$ cat src/rtl/cpu_pkg.sv
// Shared definitions for the accumulator CPU and its program loader front end.
package cpu_pkg;

    localparam int DW_DEFAULT = 8;
    localparam int AW_DEFAULT = 5;

    typedef enum logic [1:0] {
        ST_IDLE  = 2'd0,
        ST_LOAD  = 2'd1,
        ST_FLUSH = 2'd2,
        ST_RUN   = 2'd3
    } ld_state_e;

    localparam logic [2:0] OP_HLT = 3'b000;
    localparam logic [2:0] OP_SKZ = 3'b001;
    localparam logic [2:0] OP_ADD = 3'b010;
    localparam logic [2:0] OP_AND = 3'b011;
    localparam logic [2:0] OP_XOR = 3'b100;
    localparam logic [2:0] OP_LDA = 3'b101;
    localparam logic [2:0] OP_STO = 3'b110;
    localparam logic [2:0] OP_JMP = 3'b111;

endpackage

$ cat src/rtl/program_ram.sv
// DEPTH x DW program store: synchronous write, asynchronous read, cleared on reset.
module program_ram #(
    parameter int DEPTH = 32,
    parameter int AW    = 5,
    parameter int DW    = 8
) (
    input  logic          clock,
    input  logic          reset,
    input  logic          we_i,
    input  logic [AW-1:0] waddr_i,
    input  logic [DW-1:0] wdata_i,
    input  logic [AW-1:0] raddr_i,
    output logic [DW-1:0] rdata_o
);

    logic [DW-1:0] mem_q [DEPTH];

    always_ff @(posedge clock or negedge reset) begin
        if (!reset) begin
            for (int i = 0; i < DEPTH; i++) mem_q[i] <= '0;
        end else if (we_i) begin
            mem_q[waddr_i] <= wdata_i;
        end
    end

    assign rdata_o = mem_q[raddr_i];

endmodule

$ cat src/rtl/program_loader.sv
// Loads a host program into program RAM while holding the CPU in Load,
// then serves instruction bytes addressed by the CPU program counter.
module program_loader
    import cpu_pkg::*;
#(
    parameter int DEPTH = 32,
    parameter int AW    = AW_DEFAULT,
    parameter int DW    = DW_DEFAULT
) (
    input  logic          clock,
    input  logic          reset,
    input  logic          start_load,
    input  logic [DW-1:0] host_data,
    input  logic          host_valid,
    input  logic          host_last,
    output logic          host_ready,
    input  logic [AW-1:0] pc_in,
    output logic [DW-1:0] cpu_instr,
    output logic          cpu_load,
    output logic [AW:0]   prog_len,
    output logic          overflow,
    output logic          halted
);

    localparam logic [AW:0] DEPTH_W = (AW+1)'(DEPTH);

    ld_state_e   state_q, state_d;
    // The write pointer doubles as the program length: every accepted byte advances both.
    logic [AW:0] wptr_q, wptr_d;
    logic        ovf_q, ovf_d;
    logic        flush_q, flush_d;
    logic [1:0]  hcnt_q, hcnt_d;

    logic          hs;
    logic [DW-1:0] ram_rdata;

    assign host_ready = (state_q == ST_LOAD) && !start_load && (wptr_q < DEPTH_W);
    assign hs         = host_valid && host_ready;

    program_ram #(
        .DEPTH (DEPTH),
        .AW    (AW),
        .DW    (DW)
    ) u_ram (
        .clock   (clock),
        .reset   (reset),
        .we_i    (hs),
        .waddr_i (wptr_q[AW-1:0]),
        .wdata_i (host_data),
        .raddr_i (pc_in),
        .rdata_o (ram_rdata)
    );

    // Addresses past the loaded program read as HLT so stale RAM is never executed.
    assign cpu_instr = ({1'b0, pc_in} < wptr_q) ? ram_rdata : '0;
    assign cpu_load  = (state_q != ST_RUN);
    assign prog_len  = wptr_q;
    assign overflow  = ovf_q;
    assign halted    = (state_q == ST_RUN) && (hcnt_q == 2'd2);

    always_comb begin
        state_d = state_q;
        wptr_d  = wptr_q;
        ovf_d   = ovf_q;
        flush_d = flush_q;
        hcnt_d  = 2'd0;

        if (state_q == ST_RUN && cpu_instr[DW-1:DW-3] == OP_HLT) begin
            hcnt_d = (hcnt_q == 2'd3) ? 2'd3 : hcnt_q + 2'd1;
        end

        if (start_load) begin
            state_d = ST_LOAD;
            wptr_d  = '0;
            ovf_d   = 1'b0;
            flush_d = 1'b0;
        end else begin
            case (state_q)
                ST_LOAD: begin
                    if (hs) begin
                        wptr_d = wptr_q + 1'b1;
                        if (host_last) begin
                            state_d = ST_FLUSH;
                        end else if (wptr_q == DEPTH_W - 1'b1) begin
                            ovf_d   = 1'b1;
                            state_d = ST_FLUSH;
                        end
                    end
                end
                // Two Load-high cycles so the CPU sees a clean Load falling edge with PC=0.
                ST_FLUSH: begin
                    flush_d = ~flush_q;
                    if (flush_q) state_d = ST_RUN;
                end
                default: ;
            endcase
        end
    end

    always_ff @(posedge clock or negedge reset) begin
        if (!reset) begin
            state_q <= ST_IDLE;
            wptr_q  <= '0;
            ovf_q   <= 1'b0;
            flush_q <= 1'b0;
            hcnt_q  <= 2'd0;
        end else begin
            state_q <= state_d;
            wptr_q  <= wptr_d;
            ovf_q   <= ovf_d;
            flush_q <= flush_d;
            hcnt_q  <= hcnt_d;
        end
    end

endmodule

$ cat config.mk
export PLATFORM = ihp-sg13g2
export DESIGN_NAME = program_loader
export DESIGN_NICKNAME = d
export VERILOG_FILES = /design/src/rtl/cpu_pkg.sv /design/src/rtl/program_ram.sv /design/src/rtl/program_loader.sv
export SDC_FILE = /design/constraint.sdc
export NUM_CORES = 1
export LEC_CHECK = 0
export BUFFER_PORTS_ARGS = -buffer_cell sg13g2_buf_2
export CAP_MARGIN = 20
export CORE_MARGIN = 20
export CORE_UTILIZATION = 44
export DETAILED_ROUTE_END_ITERATION = 10
export SYNTH_ARGS = -nofsm -noshare
export SYNTH_HDL_FRONTEND = slang
export SYNTH_HIERARCHICAL = 1
export SYNTH_SLANG_ARGS = --single-unit
$ cat constraint.sdc
create_clock -name clock -period 3.37 [get_ports clock]
set_clock_uncertainty 0.15 [all_clocks]
set_input_delay 0.337 -clock clock [delete_from_list [all_inputs] [get_ports clock]]
set_output_delay 0.337 -clock clock [all_outputs]
set_load 0.01 [all_outputs]
$ cat ihp-sg13g2_excerpts/config.mk
# Excerpt of ihp-sg13g2/config.mk
# The design's config.mk overrides what is set with ?=.
export DONT_USE_CELLS += \
sg13g2_lgcp_1 \
sg13g2_sighold \
sg13g2_slgcp_1 \
sg13g2_dfrbp_2
export MIN_ROUTING_LAYER    ?= Metal2
export MAX_ROUTING_LAYER    ?= Metal5
$ cat ihp-sg13g2_excerpts/tech.lef
# Excerpt of ihp-sg13g2/lef/sg13g2_tech.lef
LAYER Metal2
  TYPE ROUTING ;
  DIRECTION VERTICAL ;
  PITCH 0.48 ;
  WIDTH 0.20 ;
END Metal2
LAYER Metal3
  TYPE ROUTING ;
  DIRECTION HORIZONTAL ;
  PITCH 0.42 ;
  WIDTH 0.20 ;
END Metal3
LAYER Metal4
  TYPE ROUTING ;
  DIRECTION VERTICAL ;
  PITCH 0.48 ;
  WIDTH 0.20 ;
END Metal4
LAYER Metal5
  TYPE ROUTING ;
  DIRECTION HORIZONTAL ;
  PITCH 0.42 ;
  WIDTH 0.20 ;
END Metal5
# Excerpt of ihp-sg13g2/lef/sg13g2_stdcell.lef
SITE CoreSite
  CLASS CORE ;
  SIZE 0.48 BY 3.78 ;
END CoreSite
$ cat ihp-sg13g2_excerpts/setRC.tcl
# Excerpt of ihp-sg13g2/setRC.tcl
# Resistance in kohm and capacitance in pF, per um of wire. Final timing uses extracted values instead.
set_layer_rc -layer Metal2 -resistance 2.53519E-03 -capacitance 1.69121E-04
set_layer_rc -layer Metal3 -resistance 1.54329E-03 -capacitance 1.82832E-04
set_layer_rc -layer Metal4 -resistance 6.31424E-04 -capacitance 1.66454E-04
set_layer_rc -layer Metal5 -resistance 6.84051E-04 -capacitance 8.57431E-05
set_wire_rc -signal -resistance 2.07259E-03 -capacitance 1.73072E-04
set_wire_rc -clock -resistance 2.48603E-03 -capacitance 1.44812E-04
$ cat ihp-sg13g2_excerpts/cells.lib
/* An excerpt, not the whole library; the values are those that the flow read. Cells: for some kinds
   of gate, the type with the most total area after synthesis (run 1). Some cells of the worst setup
   path after layout (run 1) are included. Delay tables are given for some arcs of that path, cut to
   the rows and columns near its slews and loads. Of an arc's conditions, only those that set its
   delay on the path are kept. The other tables are samples, cut to their first index points.
   Everything else is left out. */
/* ihp-sg13g2/lib/sg13g2_stdcell_typ_1p20V_25C.lib */
library (sg13g2_stdcell_typ_1p20V_25C) {
  delay_model : table_lookup;
  capacitive_load_unit (1,pf);
  leakage_power_unit : "1pW";
  time_unit : "1ns";
  voltage_unit : "1V";
  nom_temperature : 25;
  nom_voltage : 1.2;
  operating_conditions (sg13g2_stdcell_typ_1p20V_25C) {
    process : 1;
    temperature : 25;
    voltage : 1.2;
  }
  lu_table_template (TIMING_DELAY_7x7ds1) {
    variable_1 : input_net_transition;
    variable_2 : total_output_net_capacitance;
  }
  power_lut_template (passive_POWER_7x1ds1) {
    variable_1 : input_transition_time;
  }
  cell (sg13g2_a21oi_1) {
    area : 9.072;
    pin (Y) {
      direction : "output";
      function : "!((A1*A2)+B1)";
      timing () {
        related_pin : "B1";
        timing_sense : negative_unate;
        timing_type : combinational;
        when : "(A1 * !A2)";
        cell_fall (TIMING_DELAY_7x7ds1) {
          index_1 ("0.0186, 0.0966");
          index_2 ("0.001, 0.0234, 0.039");
          values ( \
            "0.0222611, 0.0743531, 0.10908", \
            "0.0440485, 0.120523, 0.158282" \
          );
        }
      }
    }
    pin (A1) {
      direction : "input";
      capacitance : 0.00301392;
      rise_capacitance : 0.00298592;
      fall_capacitance : 0.00304192;
    }
    pin (A2) {
      direction : "input";
      capacitance : 0.00304949;
      rise_capacitance : 0.00309582;
      fall_capacitance : 0.00300316;
    }
    pin (B1) {
      direction : "input";
      capacitance : 0.00287829;
      rise_capacitance : 0.0029488;
      fall_capacitance : 0.00280779;
    }
  }
  cell (sg13g2_buf_2) {
    area : 9.072;
    pin (X) {
      direction : "output";
      function : "A";
      timing () {
        related_pin : "A";
        timing_sense : positive_unate;
        timing_type : combinational;
        cell_rise (TIMING_DELAY_7x7ds1) {
          index_1 ("0.0186, 0.0966, 0.174");
          index_2 ("0.0468, 0.078, 0.1296");
          values ( \
            "0.126202, 0.169967, 0.241918", \
            "0.164723, 0.20844, 0.280341", \
            "0.190429, 0.234213, 0.306203" \
          );
        }
      }
    }
    pin (A) {
      direction : "input";
      capacitance : 0.00261926;
      rise_capacitance : 0.002663;
      fall_capacitance : 0.00257552;
    }
  }
  cell (sg13g2_buf_4) {
    area : 14.5152;
    cell_leakage_power : 337.354;
    pin (X) {
      direction : "output";
      function : "A";
    }
    pin (A) {
      direction : "input";
      capacitance : 0.00370215;
      rise_capacitance : 0.0038592;
      fall_capacitance : 0.00354511;
    }
  }
  cell (sg13g2_dfrbpq_1) {
    area : 48.9888;
    cell_leakage_power : 510.516;
    pin (Q) {
      direction : "output";
      function : "IQ";
    }
    pin (CLK) {
      direction : "input";
      capacitance : 0.00276968;
      rise_capacitance : 0.00296935;
      fall_capacitance : 0.00253673;
      internal_power () {
        rise_power (passive_POWER_7x1ds1) {
          index_1 ("0.0186, 0.0966, 0.174");
          values ( \
            "0.0110468, 0.0106605, 0.0106869" \
          );
        }
      }
    }
    pin (D) {
      direction : "input";
      capacitance : 0.00141962;
      rise_capacitance : 0.00140953;
      fall_capacitance : 0.00142972;
    }
    pin (RESET_B) {
      direction : "input";
      capacitance : 0.00508666;
      rise_capacitance : 0.00509659;
      fall_capacitance : 0.00507838;
    }
    ff (IQ,IQN) {
      clear : "RESET_B'";
      clocked_on : "CLK";
      next_state : "D";
    }
  }
  cell (sg13g2_mux2_1) {
    area : 18.144;
    cell_leakage_power : 246.339;
    pin (X) {
      direction : "output";
      function : "(!S*A0)+(S*A1)";
    }
    pin (A0) {
      direction : "input";
      capacitance : 0.00278055;
      rise_capacitance : 0.00282301;
      fall_capacitance : 0.00273808;
    }
    pin (A1) {
      direction : "input";
      capacitance : 0.00288461;
      rise_capacitance : 0.0029269;
      fall_capacitance : 0.00284232;
    }
    pin (S) {
      direction : "input";
      capacitance : 0.00505031;
      rise_capacitance : 0.00509659;
      fall_capacitance : 0.00500403;
    }
  }
  cell (sg13g2_mux4_1) {
    area : 38.1024;
    pin (X) {
      direction : "output";
      function : "(A0*(!S0*!S1))+(A1*(S0*!S1))+(A2*(!S0*S1))+(A3*(S0*S1))";
      timing () {
        related_pin : "S1";
        timing_sense : negative_unate;
        timing_type : combinational;
        when : "(A1 * !A3 * S0)";
        cell_fall (TIMING_DELAY_7x7ds1) {
          index_1 ("0.0186, 0.0966, 0.174");
          index_2 ("0.001, 0.0234");
          values ( \
            "0.107335, 0.187315", \
            "0.141587, 0.220567", \
            "0.163688, 0.241839" \
          );
        }
      }
    }
    pin (A0) {
      direction : "input";
      capacitance : 0.0027824;
      rise_capacitance : 0.00282588;
      fall_capacitance : 0.00273892;
    }
    pin (A1) {
      direction : "input";
      capacitance : 0.00275974;
      rise_capacitance : 0.00280055;
      fall_capacitance : 0.00271894;
    }
    pin (A2) {
      direction : "input";
      capacitance : 0.00278105;
      rise_capacitance : 0.0028228;
      fall_capacitance : 0.0027393;
    }
    pin (A3) {
      direction : "input";
      capacitance : 0.00284281;
      rise_capacitance : 0.00288339;
      fall_capacitance : 0.00280222;
    }
    pin (S0) {
      direction : "input";
      capacitance : 0.00824878;
      rise_capacitance : 0.00983066;
      fall_capacitance : 0.0066669;
    }
    pin (S1) {
      direction : "input";
      capacitance : 0.00501805;
      rise_capacitance : 0.0050733;
      fall_capacitance : 0.0049628;
    }
  }
  cell (sg13g2_nand2_1) {
    area : 7.2576;
    pin (Y) {
      direction : "output";
      function : "!(A*B)";
      timing () {
        related_pin : "A";
        timing_sense : negative_unate;
        timing_type : combinational;
        cell_rise (TIMING_DELAY_7x7ds1) {
          index_1 ("0.0186, 0.0966");
          index_2 ("0.001, 0.0234");
          values ( \
            "0.022718, 0.0868603", \
            "0.0437056, 0.129513" \
          );
        }
      }
    }
    pin (A) {
      direction : "input";
      capacitance : 0.00288593;
      rise_capacitance : 0.00292764;
      fall_capacitance : 0.00284422;
    }
    pin (B) {
      direction : "input";
      capacitance : 0.00297812;
      rise_capacitance : 0.00309603;
      fall_capacitance : 0.0028602;
    }
  }
  cell (sg13g2_nor2_1) {
    area : 7.2576;
    cell_leakage_power : 82.9235;
    pin (Y) {
      direction : "output";
      function : "!(A+B)";
    }
    pin (A) {
      direction : "input";
      capacitance : 0.00304068;
      rise_capacitance : 0.00301218;
      fall_capacitance : 0.00306918;
    }
    pin (B) {
      direction : "input";
      capacitance : 0.00291906;
      rise_capacitance : 0.00299277;
      fall_capacitance : 0.00284534;
    }
  }
}
# Yosys cells after proc, flatten, opt, wreduce, memory -nomap -nowiden
# Index checks and enable logic that the tools add are counted.
[word_totals]
out_inout_bits = 18
regBits = 268
wordCells = 99
input_bits = 18
[op_classes]
n_mux = 25
n_bitwise = 3
n_eq_ne = 11
n_addsub = 2
reduce_logical = 16
n_lt_le_gt_ge = 5
[op_table]
columns = ["op", "n"]
rows = [
  ["$bwmux W256", 1],
  ["$bmux W8 S5", 1],
  ["$demux W8 S5", 1],
  ["$mux W8", 4],
  ["$mux W6", 3],
  ["$mux W2", 7],
  ["$ge A6 B6 Y1 const B", 2],
  ["$not A5 Y6", 2],
  ["$eq A2 B2 Y1 const B", 4],
  ["$reduce_and A4 Y1", 2],
  ["$reduce_bool A2 Y1", 4],
  ["$mux W1", 7],
  ["$add A6 B1 Y6 const B", 1],
  ["$eq A6 B5 Y1 const B", 1],
  ["$logic_and A1 B1 Y1", 6],
  ["$lt A5 B6 Y1", 1],
  ["$lt A6 B1 Y1 const B", 1],
  ["$lt A6 B6 Y1 const B", 1],
  ["$ne A3 B3 Y1 const B", 2],
  ["$ne A2 B2 Y1 const B", 2],
  ["$ne A4 B3 Y1 const B", 1],
  ["$pmux W2 S2", 1],
  ["$logic_not A3 Y1", 1],
  ["$reduce_bool A3 Y1", 1],
  ["other kinds (5)", 5],
]

# Depth between registers and ports, before layout
# Gate-level depths: netlist (run 1).
[depth]
ltp_word = 8
mapped_depth = 10
mapped_depth_nobuf = 7

# Modules after synthesis
# Netlist (run 1), hierarchy kept.
[by_module_without_submodules]
columns = ["mod", "seq_area_each_um2", "area_each_um2", "cells_each", "n_inst"]
rows = [
  ["program_ram", 12541.1, 22322.6, 797, 1],
  ["program_loader", 587.9, 1349.9, 93, 1],
]

# Worst setup path after synthesis (run 1)
# OpenSTA, ideal clock, no wires.
[synth_timing]
kind = "input to register"
startpoint = "input port pc_in[1]"
endpoint = "register hcnt_q[1]"
t_required_ns = 3.090
path_stages = 9
arrival_ns = 1.450
setup_ns = 0.130
slack_ns = 1.641
path_cell_list = "buf_8 > buf_8 > mux4_1 > mux4_1 > mux2_1 > or3_1 > a21oi_1 > o21ai_1 > nor3_1"
[synth_between]
elab_chain_cells = 8
elab_cells_between_ends = 9
classes_between = "1 x order compare; 5 x mux; 1 x bitwise; 2 x reduce/logical"
[synth_lines]
columns = ["item", "line", "rtl"]
rows = [
  ["start, declared", "program_loader.sv:17", "input logic [AW-1:0] pc_in,"],
  ["$not A5 Y6 (not written as such)", "program_ram.sv:26", "assign rdata_o = mem_q[raddr_i];"],
  ["$bmux W8 S5", "program_ram.sv:26", ""],
  ["$mux W8 (not written as such) (2 in a row)", "program_ram.sv:26", ""],
  ["named net ram_rdata[7]", "program_loader.sv:35", "logic [DW-1:0] ram_rdata;"],
  ["$mux W8", "program_loader.sv:55", "assign cpu_instr = ({1'b0, pc_in} < wptr_q) ? ram_rdata : '0;"],
  ["$logic_not A3 Y1", "program_loader.sv:68", "if (state_q == ST_RUN && cpu_instr[DW-1:DW-3] == OP_HLT) begin"],
  ["$logic_and A1 B1 Y1", "program_loader.sv:68", ""],
  ["$mux W2", "program_loader.sv:68", ""],
  ["named net hcnt_d[1]", "program_loader.sv:32", "logic [1:0] hcnt_q, hcnt_d;"],
  ["end signal, assigned", "program_loader.sv:112", "hcnt_q <= hcnt_d;"],
  ["end, declared", "program_loader.sv:32", ""],
]
# The timed path passes the listed nets, and every way through them passes these cells. The select of a mux whose other input is x is not followed.
# A chain may end at the register's enable or synchronous reset.

# Final worst setup path (run 1)
[layout_timing]
startpoint = "input port pc_in[1]"
endpoint = "output port cpu_instr[5]"
[layout_between]
elab_chain_cells = 5
elab_cells_between_ends = 6
classes_between = "1 x order compare; 4 x mux; 1 x bitwise"
[layout_lines]
columns = ["item", "line", "rtl"]
rows = [
  ["$not A5 Y6 (not written as such)", "program_ram.sv:26", ""],
  ["$bmux W8 S5", "program_ram.sv:26", ""],
  ["$mux W8 (not written as such) (2 in a row)", "program_ram.sv:26", ""],
  ["named net ram_rdata[5]", "program_loader.sv:35", ""],
  ["$mux W8", "program_loader.sv:55", ""],
  ["end, declared", "program_loader.sv:18", "output logic [DW-1:0] cpu_instr,"],
]
# The timed path passes the listed nets, and every way through them passes these cells. The select of a mux whose other input is x is not followed.

# Use of the excerpt's cells after synthesis (run 1)
[synth_cell_usage]
columns = ["cell", "n", "total_area_um2"]
rows = [
  ["dfrbpq_1", 268, 13129.0],
  ["mux2_1", 286, 5189.2],
  ["mux4_1", 64, 2438.6],
  ["buf_4", 33, 479.0],
  ["nor2_1", 31, 225.0],
  ["a21oi_1", 13, 117.9],
  ["buf_2", 12, 108.9],
  ["nand2_1", 14, 101.6],
  ["types not in the excerpt (27)", 169, 1883.3],
  ["total", 890, 23672.4],
]

# Slew, load and delay along the final worst setup path (run 1)
# With extracted wires. A load is pins plus wire; the timer also models wire resistance, so a delay can differ from the table's value at that load.
[layout_launch]
kind = "input to output"
port_arrival_ns = 0.3370
[layout_arcs]
columns = ["cell", "arc", "edges", "input_wire_delay_ns", "in_slew_ns", "output_load_pF", "arc_delay_ns"]
rows = [
  ["buf_2", "A -> X", "rise -> rise", 0.0000, 0.0001, 0.0746, 0.1533],
  ["buf_1", "A -> X", "rise -> rise", 0.0045, 0.1582, 0.0584, 0.2636],
  ["buf_1", "A -> X", "rise -> rise", 0.0004, 0.2423, 0.0566, 0.2762],
  ["buf_1", "A -> X", "rise -> rise", 0.0006, 0.2350, 0.0382, 0.2245],
  ["mux4_1", "S1 -> X", "rise -> fall", 0.0004, 0.1618, 0.0053, 0.1753],
  ["mux4_1", "A3 -> X", "fall -> fall", 0.0001, 0.0444, 0.0055, 0.1980],
  ["mux2_1", "A0 -> X", "fall -> fall", 0.0001, 0.0499, 0.0241, 0.1860],
  ["nand2_1", "A -> Y", "fall -> rise", 0.0008, 0.0927, 0.0051, 0.0580],
  ["a21oi_1", "B1 -> Y", "rise -> fall", 0.0000, 0.0610, 0.0037, 0.0420],
  ["buf_2", "A -> X", "fall -> fall", 0.0000, 0.0656, 0.0139, 0.1003],
]
[layout_capture]
arrival_ns = 2.0216
t_required_ns = 2.8830
slack_ns = 0.8614

==> results of run 1 <==
==> per-layer routing <==
metal / vias to the layer above / routed length (µm) / part of all wire / global-route usage
Metal2: 3590 / 20590 / 0.48 / 0.1699
Metal4: 0 / 622 / 0.015 / 0
Metal3: 82 / 21350 / 0.50 / 0.1377
Metal1: 3750 / - / - / -
Metal5: - / 0 / 0 / 0
==> Yosys cell counts (2+ instances only) <==
cell type,count
nand2_1,14
nand3_1,2
nor3_1,14
nor4_1,5
nand3b_1,2
buf_2,12
and2_1,3
or3_1,2
or2_1,2
nor2b_1,15
nand2_2,3
buf_1,34
or4_1,3
nor2_1,31
buf_8,16
dfrbpq_1,268
nor4_2,3
mux4_1,64
o21ai_1,13
nand2b_2,2
mux2_1,286
nor2_2,13
nand4_1,5
buf_4,33
a21oi_1,13
a21o_1,3
inv_1,6
nor2b_2,4
nand2b_1,9
xnor2_1,5
==> worst paths after layout <==
check | to | slack, ns | depth (start not counted)
worst max-delay path | cpu_instr[5] | 0.86 | 10
worst min-delay path | prog_len[2]$_DFFE_PN0P_ | 0.04 | 2
worst max register to register | u_ram/mem_q[15]$_DFFE_PN0P_ | 1.01 | 6
worst min register to register | overflow$_DFFE_PN0P_ | 0.14 | 2
max in group asynchronous | u_ram/mem_q[218]$_DFFE_PN0P_ | 1.95 | 5
min in group asynchronous | u_ram/mem_q[116]$_DFFE_PN0P_ | 0.15 | 1
==> layout make-up <==
type	count	area, µm²
fill	2718	26690
multi-input combinational	521	9299
clock buffer	49	2027
sequential	268	13130
clock inverter	1	10.89
inverter	6	32.66
timing repair buffer	166	1285
==> repair_timing <==
action,CTS,global route
setup endpoints to repair,0,0
hold buffers,0,1
endpoints found under the hold margin,0,1
==> flip-flops by register name, indices dropped and copies added, names as in the netlist <==
name,count
overflow,1
hcnt_q,2
state_q,2
flush_q,1
prog_len,6
u_ram/mem_q,256
==> cells in the final DEF, fill, tap and decap left out <==
master,n
a22oi_1,1
nor2b_1,15
dlygate4sd3_1,1
a21o_1,3
nor3_2,1
and4_1,1
dfrbpq_1,268
nor4_1,5
xnor2_1,5
o21ai_1,13
nor3_1,14
inv_4,1
nor4_2,3
nand2_1,14
or4_1,3
buf_16,40
nor2_1,31
and3_1,1
buf_8,9
a21oi_1,13
mux4_1,64
mux2_1,286
nor2b_2,4
or2_1,2
buf_1,129
nand2b_1,9
buf_4,1
and2_1,3
nand2_2,3
nand4_1,5
nand3_1,2
or3_1,2
nand2b_2,2
and3_2,1
nor2_2,13
inv_1,6
buf_2,35
nand3b_1,2
==> kinds of logic after synthesis <==
family | Yosys count | synth area share
xor+xnor | 5 | 0.003066
simple gates | 136 | 0.05549
buf+inv | 101 | 0.05258
mux | 350 | 0.3222
flops | 268 | 0.5546
compound gates | 30 | 0.01203
==> power by group <==
part	switching (mW)	total, mW	internal [mW]
clock network	0.954	2.87	1.92
registers	0.0323	4.46	4.43
logic	0.165	0.352	0.186
total	1.15	7.68	6.53
==> worst max-delay path: cells and delay by family <==
kind	cells	cell delay (ns)
buffers and inverters	5	1.01
multiplexers	3	0.57
AND/OR/NAND/NOR	1	0.06
AO/OA/AOI/OAI	1	0.04
==> per-stage QoR <==
| stage | area (µm²) | std cells | util | power, mW |
|---|---|---|---|---|
| after global routing | 25780 | 1011 | 0.4914 | 7.828 |
| final | 25780 | 1011 | 0.4914 | 7.680 |
| after global placement | 23730 | 960 | 0.4522 | 4.841 |
| after CTS | 25770 | 1010 | 0.4910 | 7.688 |
| after floorplan | 23670 | 890 | - | 4.735 |
| after detailed placement | 23730 | 960 | 0.4522 | 4.843 |
==> reports/qor.csv, run 1 <==
stage;metric;value;unit
synthesis;Synth area leaders;dfrbpq_1 55%, mux2_1 22%, mux4_1 10%;
global_route;pin count of the biggest net entering global routing;9;
synthesis;syn_area_per_cell;26.60;µm²
sta;pins over their fanout limit;0;
synthesis;Post-Syn Area;0.02367;mm²
critical_path;Setup CP Type;primary input to output port;
cts;CTS tree;built;
sta;RSZ-0062 raised after global routing;no;
cts;CTS clk-pin slew, worst paths;0.03;ns
critical_path;crit-path cells;buf_2 > buf_1 > buf_1 > buf_1 > mux4_1 > mux4_1 > mux2_1 > nand2_1 > a21oi_1 > buf_2;
route;Vias;7422;
die;Core Region;0.05247;mm²
cts;post_cts resized;0;
die;die width;272.0;µm
status;status;finished, final reports clean;
synthesis;Synth area leader;dfrbpq_1;
worst_hold_path;hold crit path type;primary input to flip-flop;
sta;setup TNS;0;ns
cells_and_area;Inserted Diodes;0;
cts;clock sink count;268;
global_route;total track usage;0.07623;
sta;final hold vios;0;
place;GP Congestion;0.4634;
route;Pre-antenna DRT Iters;4;
sta;period utilization;0.7444;
cells_and_area;share of layout cells above drive strength 1;0.1118;
synthesis;cells after synthesis;890;
sta;Min Hold Slack;0.03528;ns
die;die height;272.0;µm
cts;Clock Path Buffers;3;
die;Die ar.;0.07396;mm²
synthesis;syn nets;908;
cts;CTS root buf;buf_8;
die;Initial Util;0.4511;
synthesis;#FFs+latches synth;268;
global_route;vias in the first global route;8379;
critical_path;critical path data arrival time;2.02;ns
power;power per cell area;297.9;mW/mm²
critical_path;reg2reg start;state_q[0]$_DFFE_PN0P_;
critical_path;Worst Path Max Fanout;8;
route;# DRC;0;
cts;Post-CTS Setup Inserts;0;
sta;min cycle time layout;2.509;ns
critical_path;Critical Path Start;pc_in[1];
synthesis;share of the synthesized area in the top cell type;0.5546;
sta;Worst Slack Setup Final;0.8614;ns
synthesis;Main synth FF type;dfrbpq_1;
place;I/O Buffers;35;
synthesis;Yosys warnings;4;
critical_path;crit end category;output port;
critical_path;Most Frequent Cell on Critical Path;buf_1;
place;Placement Setup Slack;0.8078;ns
synthesis;post-synthesis sequential area ratio;0.5546;
global_route;GRT overflow;0;
die;Ports;36;
sta;Pins Over Slew Limit;0;
cts;Clk Latency, worst-skew pair;0.31;ns
critical_path;slowest CP cell;buf_1;
job;Max-cap violations;0;
critical_path;biggest cell delay along the critical path;0.28;ns
route;Routed Antenna Nets;0;
critical_path;CP required;2.88;ns
cts;H-tree depth;3;
cts;number of buffers created by CTS;43;
sta;final setup fails;0;
route;Iteration-0 DRC Markers;305;
synthesis;Yosys cell types;35;
route;Total Routed Length;42.56;mm
place;Detail Placement HPWL;30.45;mm
die;Rows;60;
power;LEAKAGE;1857;nW
global_route;initial antenna violation count;0;
sta;worst-margin pin slew;0.7794;ns
route;average routed wire per standard cell;42.10;µm
die;TAP cells;0;
worst_hold_path;Hold Crit Start;start_load;
sta;Max Freq;398.6;MHz
cells_and_area;P&R area growth vs syn;8.914;%
sta;Worst slew margin;0.6892;
cells_and_area;final net count;1024;
global_route;first-pass GRT wire length;64.14;mm
critical_path;CP Launch Type;primary input;
power;Worst VDD drop;6.469;mV
route;Avg Vias per Cell;7.341;
(Power assumes the default switching activity.)
==> run 2: changes to the inputs <==
- clock period: 3.37 -> 2.55 ns (I/O delays scaled with it)
==> reports/qor.csv, run 2 (synthesized netlist as in run 1, its figures left out) <==
stage;metric;value;unit
status;status;finished, final reports clean;
sta;final setup fails;0;
sta;setup TNS;0;ns
cells_and_area;commonest cells after routing, fill and taps aside;286 x mux2_1, 268 x dfrbpq_1, 132 x buf_1;
die;Core Region;0.05247;mm²
cells_and_area;fin cells;1031;
die;Rows;60;
power;Final Power;10.18;mW
sta;Max Freq;460.5;MHz
critical_path;Critical Path Start;start_load;
critical_path;reg2reg start;state_q[0]$_DFFE_PN0P_;
die;Die ar.;0.07396;mm²
cells_and_area;Inserted Diodes;0;
critical_path;Worst R2R End;u_ram/mem_q[221]$_DFFE_PN0P_;
route;Total Routed Length;43.01;mm
cells_and_area;share of layout cells above drive strength 1;0.1242;
global_route;pin count of the biggest net entering global routing;9;
cells_and_area;Largest register FFs;256;
power;Worst VDD drop;3.640;mV
route;Iteration-0 DRC Markers;262;
critical_path;Setup CP Type;primary input to flip-flop;
place;Detail Placement HPWL;31.38;mm
critical_path;Worst R2R Setup Slack;0.50;ns
power;sequential share of power;0.579;
global_route;initial antenna violation count;0;
die;die height;272.0;µm
power;Switching Share;0.1517;
global_route;vias in the first global route;8306;
cts;Post-CTS Setup Inserts;0;
die;TAP cells;0;
power;power per cell area;391.6;mW/mm²
sta;final hold vios;0;
die;die width;272.0;µm
cells_and_area;Largest Register;u_ram/mem_q;
sta;Worst slew margin;0.8381;
power;Clk pwr share;0.375;
power;LEAKAGE;1843;nW
cts;Clk Latency, worst-skew pair;0.31;ns
job;Max-cap violations;0;
critical_path;CP required;2.58;ns
worst_hold_path;Hold Crit Depth;2;
route;Metal2 Wirelength;22.11;mm
route;Avg Vias per Cell;7.308;
cts;CTS root buf;buf_8;
place;I/O Buffers;35;
route;Vias;7535;
place;GP Congestion;0.4692;
route;DR WL Metal4;563;µm
place;placed insts;978;
cts;clock sink count;268;
cts;H-tree depth;3;
cells_and_area;final net count;1044;
cells_and_area;Util after Layout;0.4953;
sta;period utilization;0.8516;
worst_hold_path;hold crit path type;primary input to flip-flop;
critical_path;Worst Path Max Fanout;8;
power;Net Sw Power;1.544;mW
global_route;first-pass GRT wire length;64.63;mm
cts;Clock Path Buffers;3;
sta;pins over their fanout limit;0;
sta;RSZ-0062 raised after global routing;no;
route;average routed wire per standard cell;41.72;µm
critical_path;critical path data arrival time;2.20;ns
die;Ports;36;
critical_path;reg2reg path depth;8;
critical_path;crit end category;flip-flop;
cts;number of buffers created by CTS;43;
sta;Pins Over Slew Limit;0;
critical_path;Critical Path End;u_ram/mem_q[221]$_DFFE_PN0P_;
cells_and_area;commonest non-fill, non-tap cell in the layout;mux2_1;
global_route;GRT overflow;0;
route;Routed Antenna Nets;0;
global_route;total track usage;0.07627;
power;internal power;8.632;mW
critical_path;CP Launch Type;primary input;
cells_and_area;P&R area growth vs syn;9.780;%
route;Metal3 routed WL;20.34;mm
power;combinational power share;0.047;
cts;CTS clk-pin slew, worst paths;0.02;ns
route;Pre-antenna DRT Iters;4;
die;Initial Util;0.4511;
sta;min cycle time layout;2.171;ns
cts;CTS tree;built;
route;# DRC;0;
sta;Min Hold Slack;0.03466;ns
sta;worst-margin pin slew;0.4060;ns
-- run 2: cell count changes in the layout (fill, tap and decap cells not counted) --
cell,change
buf_8,+1
dlygate4sd3_1,+2
buf_1,+3
buf_2,+14
-- run 2: routing by layer --
metal	track usage	vias up	part of all wire
Metal5	0	-	0
Metal4	0.001346	0	0.013
Metal3	0.1298	60	0.47
Metal2	0.1788	3691	0.51
Metal1	-	3784	-
-- run 2: timing repair --
item                                   in CTS  in global routing
endpoints found under the hold margin       5                  1
resized for setup                           0                  0
hold buffers                                2                  1
-- run 2: final cells by class --
type / instances / area (µm²)
fillers: 2732 / 26480
flip-flops and latches: 268 / 13130
multi-input cells: 521 / 9299
clock buffers: 49 / 2027
repair buffers: 186 / 1490
inverters: 6 / 32.66
clock inverters: 1 / 10.89
-- run 2: worst max-delay path, stage by stage --
cell and delay [ns]:
dlygate4sd3_1 0.36, buf_2 0.11, nor2b_2 0.09, and3_2 0.21
nor2b_2 0.14, nand2b_1 0.19, buf_1 0.20, nor2_1 0.08
buf_1 0.32, mux2_1 0.24
-- run 2: power by group through the flow --
stage / Combinational (mW) / Clock (mW) / Sequential, mW
finish: 0.475 / 3.81 / 5.89
global route: 0.509 / 3.96 / 5.89
CTS: 0.476 / 3.83 / 5.89
detailed placement: 0.473 / 0 / 5.94
global placement: 0.469 / 0 / 5.94
floorplan: 0.331 / 0 / 5.93
-- run 2: worst min path at each step --
stage	endpoint	from	slack (ns)
final	u_ram/mem_q[106]$_DFFE_PN0P_	host_data[2]	0.03
after global routing	u_ram/mem_q[106]$_DFFE_PN0P_	host_data[2]	0.009
after CTS	u_ram/mem_q[54]$_DFFE_PN0P_	host_data[6]	0.002
after detailed placement	overflow$_DFFE_PN0P_	overflow$_DFFE_PN0P_	0.13
after global placement	overflow$_DFFE_PN0P_	overflow$_DFFE_PN0P_	0.13
after floorplan	hcnt_q[1]$_DFF_PN0_	hcnt_q[0]$_DFF_PN0_	0.14
-- run 2: stage by stage --
stage | worst slack [ns] | area (µm²)
floorplan | 0.9027 | 23670
CTS | 0.3957 | 25970
global route | 0.3084 | 25990
finish | 0.3785 | 25990
detailed placement | 0.3599 | 23900
global placement | 0.3743 | 23900
